### config.mk
export PLATFORM = asap7
export DESIGN_NAME = lock_access_ctrl
export DESIGN_NICKNAME = d
export VERILOG_FILES = /design/src/rtl/lock_access_ctrl.sv
export SDC_FILE = /design/constraint.sdc
export NUM_CORES = 1
export LEC_CHECK = 0
export BUFFER_PORTS_ARGS = -buffer_cell BUFx3_ASAP7_75t_R
export CAP_MARGIN = 10
export CORE_UTILIZATION = 34
export CORNER = BC
export CTS_BUF_LIST = BUFx2_ASAP7_75t_R BUFx4_ASAP7_75t_R BUFx8_ASAP7_75t_R
export DETAILED_ROUTE_END_ITERATION = 10
export RECOVER_POWER = 25
export SLEW_MARGIN = 20
export SYNTH_ARGS = -nofsm -noshare
export SYNTH_HDL_FRONTEND = slang
export SYNTH_SLANG_ARGS = --single-unit
export TNS_END_PERCENT = 100
### constraint.sdc
# times in ps, capacitances in fF
create_clock -name clk -period 241 [get_ports clk]
set_input_delay 24.1 -clock clk [delete_from_list [all_inputs] [get_ports clk]]
set_output_delay 24.1 -clock clk [all_outputs]
set_load 3 [all_outputs]
### src/rtl/lock_access_ctrl.sv
// Access controller in front of the digital lock: gates presses, times entry/open/lockout windows.
// Optional feature: define LOCKOUT_ESCALATE_EN for doubling lockout durations on repeated lockouts.
module lock_access_ctrl #(
  parameter int MAX_FAILS      = 3,
  parameter int TIMEOUT_CYCLES = 50000000,
  parameter int LOCKOUT_CYCLES = 250000000,
  parameter int OPEN_CYCLES    = 150000000,
  parameter int CNT_W          = 32
) (
  input  logic       clk,
  input  logic       rst,
  input  logic [3:0] btn_in,
  input  logic       attempt_done,
  input  logic       attempt_ok,
  output logic [3:0] btn_out,
  output logic       lock_clear,
  output logic       unlocked,
  output logic       locked_out,
  output logic [3:0] fail_cnt,
  output logic [1:0] state
);

  typedef enum logic [1:0] {
    S_IDLE  = 2'b00,
    S_ENTRY = 2'b01,
    S_OPEN  = 2'b10,
    S_LOCK  = 2'b11
  } state_t;

  state_t           r_state, w_state_nxt;
  logic [CNT_W-1:0] r_cnt, w_cnt_nxt;
  logic [3:0]       r_fails, w_fails_nxt;
  logic [3:0]       r_btn, w_btn_nxt;
  logic             r_clear, w_clear_nxt;
  logic             r_unl, r_lko;
  logic             w_press;
  logic             w_cnt_zero;
  logic [3:0]       w_fail_inc;
  logic [CNT_W-1:0] w_lock_dur;

  assign w_press    = $onehot(btn_in);
  assign w_cnt_zero = (r_cnt == '0);
  assign w_fail_inc = (r_fails >= 4'(MAX_FAILS)) ? r_fails : r_fails + 4'd1;

`ifdef LOCKOUT_ESCALATE_EN
  logic [1:0] r_level, w_level_nxt;
  assign w_lock_dur = (CNT_W'(LOCKOUT_CYCLES) << r_level) - CNT_W'(1);
`else
  assign w_lock_dur = CNT_W'(LOCKOUT_CYCLES - 1);
`endif

  always_comb begin
    w_state_nxt = r_state;
    w_cnt_nxt   = r_cnt;
    w_fails_nxt = r_fails;
    w_btn_nxt   = 4'b0000;
    w_clear_nxt = 1'b0;
`ifdef LOCKOUT_ESCALATE_EN
    w_level_nxt = r_level;
`endif
    case (r_state)
      S_IDLE: begin
        if (w_press) begin
          w_btn_nxt   = btn_in;
          w_state_nxt = S_ENTRY;
          w_cnt_nxt   = CNT_W'(TIMEOUT_CYCLES - 1);
        end
      end
      S_ENTRY: begin
        // A verdict always wins over a coincident press, which is dropped.
        if (attempt_done && attempt_ok) begin
          w_state_nxt = S_OPEN;
          w_cnt_nxt   = CNT_W'(OPEN_CYCLES - 1);
          w_fails_nxt = 4'd0;
`ifdef LOCKOUT_ESCALATE_EN
          w_level_nxt = 2'd0;
`endif
        end else if (attempt_done) begin
          w_fails_nxt = w_fail_inc;
          w_clear_nxt = 1'b1;
          if (w_fail_inc == 4'(MAX_FAILS)) begin
            w_state_nxt = S_LOCK;
            w_cnt_nxt   = w_lock_dur;
`ifdef LOCKOUT_ESCALATE_EN
            if (r_level != 2'd3) w_level_nxt = r_level + 2'd1;
`endif
          end else begin
            w_state_nxt = S_IDLE;
          end
        end else if (w_press) begin
          w_btn_nxt = btn_in;
          w_cnt_nxt = CNT_W'(TIMEOUT_CYCLES - 1);
        end else if (w_cnt_zero) begin
          w_state_nxt = S_IDLE;
          w_clear_nxt = 1'b1;
        end else begin
          w_cnt_nxt = r_cnt - CNT_W'(1);
        end
      end
      S_OPEN: begin
        if (w_cnt_zero) begin
          w_state_nxt = S_IDLE;
          w_clear_nxt = 1'b1;
        end else begin
          w_cnt_nxt = r_cnt - CNT_W'(1);
        end
      end
      S_LOCK: begin
        if (w_cnt_zero) begin
          w_state_nxt = S_IDLE;
          w_fails_nxt = 4'd0;
          w_clear_nxt = 1'b1;
        end else begin
          w_cnt_nxt = r_cnt - CNT_W'(1);
        end
      end
      default: w_state_nxt = S_IDLE;
    endcase
  end

  always_ff @(posedge clk or posedge rst) begin
    if (rst) begin
      r_state <= S_IDLE;
      r_cnt   <= '0;
      r_fails <= 4'd0;
      r_btn   <= 4'b0000;
      r_clear <= 1'b0;
      r_unl   <= 1'b0;
      r_lko   <= 1'b0;
    end else begin
      r_state <= w_state_nxt;
      r_cnt   <= w_cnt_nxt;
      r_fails <= w_fails_nxt;
      r_btn   <= w_btn_nxt;
      r_clear <= w_clear_nxt;
      r_unl   <= (w_state_nxt == S_OPEN);
      r_lko   <= (w_state_nxt == S_LOCK);
    end
  end

`ifdef LOCKOUT_ESCALATE_EN
  always_ff @(posedge clk or posedge rst) begin
    if (rst) r_level <= 2'd0;
    else     r_level <= w_level_nxt;
  end
`endif

  assign btn_out    = r_btn;
  assign lock_clear = r_clear;
  assign unlocked   = r_unl;
  assign locked_out = r_lko;
  assign fail_cnt   = r_fails;
  assign state      = r_state;

endmodule

# After elaboration in Yosys (flattened, before gate mapping)
# Cells that the tools add are included.
[totals] reg_bits=45 in_bits=8 out_inout_bits=13 elab_cells=59
[op_classes] add_sub_neg=5 n_lt_le_gt_ge=1 n_eq_ne=11 muxes=28 n_reduce_logical=7
[op_table] op="32-bit 2-to-1 mux" count=6
[op_table] op="32-bit case mux with 3 select lines" count=1
[op_table] op="32-bit logical NOT" count=1
[op_table] op="32-bit by 1-bit subtractor with 32-bit output (second input constant)" count=1
[op_table] op="4-bit 2-to-1 mux" count=7
[op_table] op="4-bit case mux with 2 select lines" count=2
[op_table] op="2-bit 2-to-1 mux" count=6
[op_table] op="2-bit == test (second input constant)" count=4
[op_table] op="2-bit case mux with 3 select lines" count=1
[op_table] op="1-bit by 1-bit adder with 2-bit output" count=2
[op_table] op="4-bit by 1-bit adder with 4-bit output (second input constant)" count=1
[op_table] op="4-bit by 2-bit == test with 1-bit output (second input constant)" count=1
[op_table] op="4-bit by 2-bit >= comparator with 1-bit output (second input constant)" count=1
[op_table] op="1-bit 2-to-1 mux" count=4
[op_table] op="2-bit != test (second input constant)" count=2
[op_table] op="4-bit != test (second input constant)" count=1
[op_table] op="2-bit by 2-bit adder with 3-bit output" count=1
[op_table] op="3-bit by 1-bit == test with 1-bit output (second input constant)" count=1
[op_table] op="3-bit != test (second input constant)" count=1
[op_table] op="3-bit AND reduction" count=1
[op_table] op="2-bit by 1-bit == test with 1-bit output (second input constant)" count=1
[op_table] op="2-bit logical NOT" count=1
[op_table] op="1-bit case mux with 2 select lines" count=1
[op_table] op="2-bit AND reduction" count=1
[op_table] op="3 further kinds" count=3

# Logic depth before layout (Yosys ltp)
# Gate-level depths: netlist of the first run.
[depth] word_depth=8 mapped_depth=8 mapped_depth_nobuf=6

# Worst setup path before layout of the first run
# OpenSTA, ideal clock, no wires.
[synth_path] path_type="register to register" from="register r_cnt[0]" to="register r_fails[0] (netlist: fail_cnt[0])" setup_time_ps=14.8 arrival_time_ps=208.6 required_ps=226.2 setup_slack_ps=17.6 path_stages_with_launch=8 n_path_buf=1 synth_period_minus_slack_ps=223.4 cell_sequence="DFFASRHQNx1 AND4x2 AND4x1 BUFx6f AOI21x1 OR4x1 NAND2x1 AND3x2"
[synth_via] elab_chain_cells=3
[synth_lines] element="start: declaration" line_no="31" text="logic [CNT_W-1:0] r_cnt, w_cnt_nxt;"
[synth_lines] element="start signal: assignment" line_no="132" text="r_cnt <= w_cnt_nxt;"
[synth_lines] element="32-bit logical NOT" line_no="42" text="assign w_cnt_zero = (r_cnt == '0);"
[synth_lines] element="2-bit != test (no line)"
[synth_lines] element="3-bit AND reduction (no line)"
[synth_lines] element="end signal: assignment" line_no="133" text="r_fails <= w_fails_nxt;"
[synth_lines] element="end: declaration" line_no="32" text="logic [3:0] r_fails, w_fails_nxt;"
# Every way passes these cells.
# A chain may end at the register's enable or synchronous reset.

# Final worst setup path of the first run
[layout_path] from="register r_cnt[3]" to="register r_cnt[28]"
[layout_via] elab_chain_cells=6 elab_cells_between_ends=7
[layout_lines] element="32-bit by 1-bit subtractor with 32-bit output or 32-bit logical NOT (tied branches)"
[layout_lines] element="32-bit 2-to-1 mux *" line_no="93, 101, 109"
[layout_lines] element="32-bit 2-to-1 mux" line_no="90" text="end else if (w_press) begin"
[layout_lines] element="32-bit 2-to-1 mux" line_no="78" text="end else if (attempt_done) begin"
[layout_lines] element="32-bit 2-to-1 mux" line_no="71" text="if (attempt_done && attempt_ok) begin"
[layout_lines] element="32-bit case mux with 3 select lines *" line_no="61" text="case (r_state)"
# Every way passes the cells marked *; elsewhere a longest branch is shown, timed or not.

==> results of run 1 <==
==> kinds of logic after synthesis <==
| group | Yosys count | synth area share |
|---|---|---|
| simple gates | 114 | 0.259 |
| compound gates | 95 | 0.262 |
| buf+inv | 52 | 0.0696 |
| flops | 45 | 0.401 |
| xor+xnor | 2 | 0.00788 |
| other cells | 1 | 0.00103 |
==> timing repair <==
action | 4_1_cts | 5_1_grt
endpoints found under the hold margin | 4 | 0
setup buffers | 0 | 0
hold buffers | 4 | 0
==> layout make-up <==
type,instances,area [um2]
flip-flops and latches,45,17.1
tie cells,45,1.97
clock inverters,1,0.0583
fillers,632,72.9
inverters,39,1.71
clock buffers,7,0.860
well taps,82,2.39
multi-input cells,211,22.5
repair buffers,43,3.73
==> sequential cells by signal, summed over array words and instances (netlist names) <==
register	count
lock_clear	1
btn_out	4
r_cnt	32
state	2
locked_out	1
fail_cnt	4
unlocked	1
==> cells in the final DEF, fill, tap and decap left out, types with 2 or more instances in the layout <==
master and n:
NAND2x1 22, OAI21x1 14, OA31x2 3, DFFASRHQNx1 45, OR2x2 3, BUFx8 2
AO32x1 5, NAND3x1 3, NOR2x1 8, OR4x1 4, AND4x1 13, TIEHIx1 45
BUFx3 36, AND4x2 11, OAI22x1 3, AND2x2 18, AO22x1 4, INVx1 39
AOI22x1 2, AOI21x1 8, BUFx4 5, BUFx2 6, AO21x1 27, OA22x2 3
OR3x1 7, AOI211x1 4, OA211x2 4, AND5x1 4, AND3x1 19, OA21x2 14
==> per-layer routing <==
layer / vias to the layer above / GRT usage / routed length, um
M7: - / 0 / 0
M6: 0 / 0 / 0
M5: 0 / 0.0183 / 23
M4: 24 / 0.0106 / 52
M3: 158 / 0.129 / 445
M2: 1858 / 0.150 / 363
M1: 1220 / - / -
==> where the power goes <==
group	total [mW]	internal, mW	switching, mW
clock	0.182	0.0885	0.0933
combinational	0.164	0.0818	0.0818
sequential	0.290	0.258	0.0314
==> final timing paths <==
| kind | start | to | slack [ps] | depth (start not counted) |
|---|---|---|---|---|
| setup / recovery | r_cnt[3]$_DFFE_PP0P_ | r_cnt[28]$_DFFE_PP0P_ | 10 | 7 |
| hold / removal | attempt_ok | state[1]$_DFF_PP0_ | 1 | 3 |
| setup reg to reg | r_cnt[3]$_DFFE_PP0P_ | r_cnt[28]$_DFFE_PP0P_ | 10 | 7 |
| hold reg to reg | r_cnt[15]$_DFFE_PP0P_ | r_cnt[15]$_DFFE_PP0P_ | 40 | 1 |
| max in group asynchronous | rst | r_cnt[4]$_DFFE_PP0P_ | 187 | 3 |
| min in group asynchronous | rst | locked_out$_DFF_PP0_ | 24 | 3 |
==> critical path, delay by kind of cell, from the launching register on <==
family	cells	cell delay, ps
DFF	1	49
buffers and inverters	1	22
and+or+nand+nor	3	87
AOI/OAI and AO/OA	3	67
==> qor.yml, run 1 <==
status: "completed"
irDropWorstVdd_mv: 4.63
fin_skew_ps: 3.18
vias: 3260
rsz0062_at_grt: "no"
power_mw: 0.635
drcViolationCount: 0
hold_ws_ps: 1.01
cp_slowest_cell: "DFFASRHQNx1"
fin_nets: 398
core_area_um2: 123
crit_arrival_ps: 271
portBuffers: 20
wl_per_cell_um: 1.87
p_per_area_mw_per_mm2: 12600
drtIter0Drc: 84
die-area_um2: 174
synthTopCellsByCount: "DFFASRHQNx1, INVx1, AO21x1"
synth.distinct_cells: 38
synth_cells: 309
fin_util: 0.408
die_y_um: 13.2
place_inst: 461
synth_flop_cell: "DFFASRHQNx1"
syn_to_final_growth_pct: 18.1
cts-resized-gates: 0
endpoint_kind: "flip-flop"
worstSetupPathType: "flip-flop to flip-flop"
setup-tns-final_ps: 0
place_congestion: 0.535
cpPeakStageDelay_ps: 49
synth_seq_cells: 45
place_area_um2: 49.1
start_kind: "flip-flop"
cap_viol_max_count: 0
fin_crit_ps: 231
firstDrtPassIters: 4
async_reset_ff_frac: 1.00
grt_overflow: 0
cts_htree_levels: 2
io_pins: 21
clk_pin_slew_worst_paths_ps: 20
min-delay-path-class: "input pin to flip-flop"
chipWidth_um: 13.2
yosys-top-cells-area: "DFFASRHQNx1, AO21x1, NAND2x1"
rows: 41
grt_max_degree: 46
first_global_vias: 2965
design_area_um2: 50.3
initial_core_util: 0.345
ant_nets: 0
avgSynthCellArea_um2: 0.138
yosysMostFrequentCell: "DFFASRHQNx1"
worstMarginPinSlew_ps: 151
cts_tree: "done"
synth_seq_area_share: 0.401
grtUsageTotal: 0.0631
via_per_inst: 6.89
finalNonFillerCells: 473
power.leakage_nw: 29.4
layout_worst_path_cycle_share: 0.960
cts.path.max_buffers: 2
yosysWarnings: 1
drv_slew: 0
dp_slack_ps: 15.8
yosysTopAreaCell: "DFFASRHQNx1"
cp_max_fo: 8
setup_viol: 0
clock_sinks: 45
clk_latency_ps: 44
cts_inserted_buffers: 5
grt_pass1_wl_mm: 1.43
cp_cell_sequence: "AND4x2 > AND4x1 > BUFx3 > NAND2x1 > AO21x2 > AO21x1 > AO32x1"
slew_headroom: 0.528
cts_root_buffer: "BUFx4"
n_antenna_cell: 0
synth_area_um2: 42.5
hold_viol: 0
required_ps: 280
setup_slack_ps: 9.54
wl_um: 884
fmax_mhz: 4320
detailed_place_hpwl_um: 647
yosysTopAreaCellShare: 0.401
drive_above_1_share: 0.286
No activity file was read; power rests on OpenSTA's default activity.
==> inputs of run 2 (changes only) <==
--- a/config.mk
+++ b/config.mk
@@ -6,11 +6,12 @@
 export NUM_CORES = 1
 export LEC_CHECK = 0
 export BUFFER_PORTS_ARGS = -buffer_cell BUFx3_ASAP7_75t_R
-export CAP_MARGIN = 10
+export CAP_MARGIN = 5
 export CORE_UTILIZATION = 34
 export CORNER = BC
 export CTS_BUF_LIST = BUFx2_ASAP7_75t_R BUFx4_ASAP7_75t_R BUFx8_ASAP7_75t_R
 export DETAILED_ROUTE_END_ITERATION = 10
+export PLACE_DENSITY_LB_ADDON = 0.08
 export RECOVER_POWER = 25
 export SLEW_MARGIN = 20
 export SYNTH_ARGS = -nofsm -noshare
==> constraint.sdc (replaced) <==
# times in ps, capacitances in fF
create_clock -name clk -period 250 [get_ports clk]
set_input_delay 25 -clock clk [delete_from_list [all_inputs] [get_ports clk]]
set_output_delay 25 -clock clk [all_outputs]
set_load 3 [all_outputs]
==> qor.yml, run 2 (synthesis gave the netlist of run 1 again) <==
status: "completed"
endpoint_kind: "flip-flop"
cts_htree_levels: 2  # unchanged
cts_tree: "done"
n_antenna_cell: 0  # unchanged
irDropWorstVdd_mv: 4.94  # +6.5%
firstDrtPassIters: 4  # unchanged
r2r-end: "fail_cnt[0]$_DFFE_PP0P_"
worstMarginPinSlew_ps: 147  # -4.54 ps
cts.path.max_buffers: 2  # unchanged
regMostFlops: "r_cnt"
cts_root_buffer: "BUFx4"
slew_headroom: 0.542  # +0.0142
grtUsageTotal: 0.0674  # +0.00427
crit_end: "fail_cnt[0]$_DFFE_PP0P_"
min-delay-path-class: "input pin to flip-flop"
hold_ws_ps: 2.75  # +1.74 ps
clk_latency_ps: 44  # about the same
crit_arrival_ps: 272  # about the same
setup_viol: 0  # unchanged
largest_register_ffs: 32  # unchanged
drcViolationCount: 0  # unchanged
rows: 41  # unchanged
detailed_place_hpwl_um: 674  # +4.1%
rsz0062_at_grt: "no"
reg2reg_from: "r_cnt[3]$_DFFE_PP0P_"
io_pins: 21  # unchanged
postCtsSetupRepairBufs: 0  # unchanged
worst-r2r-setup-slack_ps: 9  # about the same
fin_crit_ps: 241  # +9.22 ps
cap_viol_max_count: 0  # unchanged
wl_per_cell_um: 1.96  # +5.0%
die-area_um2: 174  # unchanged
clock_sinks: 45  # unchanged
drtIter0Drc: 67  # -20%
first_global_vias: 2935  # -1.0%
wl_um: 922  # +4.3%
initial_core_util: 0.345  # unchanged
chipWidth_um: 13.2  # unchanged
vias: 3154  # -3.3%
cp_max_fo: 7  # -1
layout_worst_path_cycle_share: 0.963  # +0.00229
layout_common_cells: "DFFASRHQNx1, TIEHIx1, INVx1, BUFx3, AO21x1"
power_mw: 0.577  # -9.2%
required_ps: 281  # about the same
syn_to_final_growth_pct: 17.2
grt_max_degree: 46  # unchanged
drv_slew: 0  # unchanged
cp-startpoint: "r_cnt[3]$_DFFE_PP0P_"
fin_skew_ps: 3.55  # +0.370 ps
hold_viol: 0  # unchanged
grt_overflow: 0  # unchanged
ant_nets: 0  # unchanged
grt_pass1_wl_mm: 1.51  # +5.3%
worstSetupPathType: "flip-flop to flip-flop"
worstRegToRegCells: 6  # -1
start_kind: "flip-flop"
design_area_um2: 49.9  # -0.75%
cts_inserted_buffers: 5  # unchanged
place_inst: 459  # -0.43%
power.leakage_nw: 28.8  # -1.8%
fin_nets: 396  # -0.50%
portBuffers: 20  # unchanged
via_per_inst: 6.71  # -2.6%
setup-tns-final_ps: 0  # unchanged
clk_pin_slew_worst_paths_ps: 20  # about the same
p_per_area_mw_per_mm2: 11600  # -8.5%
place_congestion: 0.537  # +0.41%
finalNonFillerCells: 470  # -0.63%
place_area_um2: 48.8  # -0.48%
core_area_um2: 123  # unchanged
fmax_mhz: 4160  # -3.8%
die_y_um: 13.2  # unchanged
drive_above_1_share: 0.284  # -0.00294
==> run 2: cell types whose count changed in the layout (fill, tap and decap cells not counted), sizes merged <==
cell	change
BUF	-4
INV	+1
==> run 2: layout make-up <==
class / instances / area, um2
Multi-Input combinational cell: 211 / 22.6
Timing Repair Buffer: 41 / 3.50
Clock inverter: 2 / 0.131
Tap cell: 82 / 2.39
Inverter: 39 / 1.71
Clock buffer: 5 / 0.510
Fill cell: 667 / 73.3
Tie cell: 45 / 1.97
Sequential cell: 45 / 17.1
==> run 2: critical path: stages (launching register included) <==
cell and delay, ps:
DFFASRHQNx1 49, AND4x2 35, AND4x1 50, AOI21x1 21, OR4x1 37, NAND2x1 11
AND3x2 21
==> run 2: metrics by stage <==
step | setup slack (ps) | utilization
after floorplan | 26.6 | -
after CTS | 9.25 | 0.404
after detailed placement | 12.6 | 0.397
after global placement | 15.2 | 0.397
after global routing | 4.08 | 0.405
final | 9.33 | 0.405
==> run 2: where the power goes <==
group | leakage [nW] | internal [mW] | switching, mW | total, mW
sequential | 5.07 | 0.249 | 0.0300 | 0.279
clock | 0.462 | 0.0517 | 0.0886 | 0.140
combinational | 23.3 | 0.0788 | 0.0785 | 0.157
==> run 2: worst min path at each step <==
stage | start | to | slack [ps] | depth (start not counted)
5_1_grt | attempt_ok | state[1]$_DFF_PP0_ | 1 | 3
6_report | attempt_ok | state[1]$_DFF_PP0_ | 3 | 3
2_1_floorplan | btn_in[0] | btn_out[0]$_DFF_PP0_ | 27 | 1
3_5_place_dp | r_cnt[15]$_DFFE_PP0P_ | r_cnt[15]$_DFFE_PP0P_ | 39 | 1
4_1_cts | attempt_ok | state[1]$_DFF_PP0_ | 1 | 3
3_3_place_gp | r_cnt[15]$_DFFE_PP0P_ | r_cnt[15]$_DFFE_PP0P_ | 40 | 1
==> run 2: timing repair <==
item,4_1_cts,5_1_grt
hold endpoints to repair,4,0
resized for setup,0,1
hold buffers,4,0
setup endpoints to repair,0,1
==> run 2: layer usage <==
metal  vias up  share of wire  GRT usage  wire (um)
M6           0              0          0          0
M1        1214              -          -          -
M2        1799           0.44      0.163        405
M4          25          0.048     0.0140         44
M3         116           0.49      0.135        454
M5           0          0.020     0.0171         18
M7           -              0          0          0
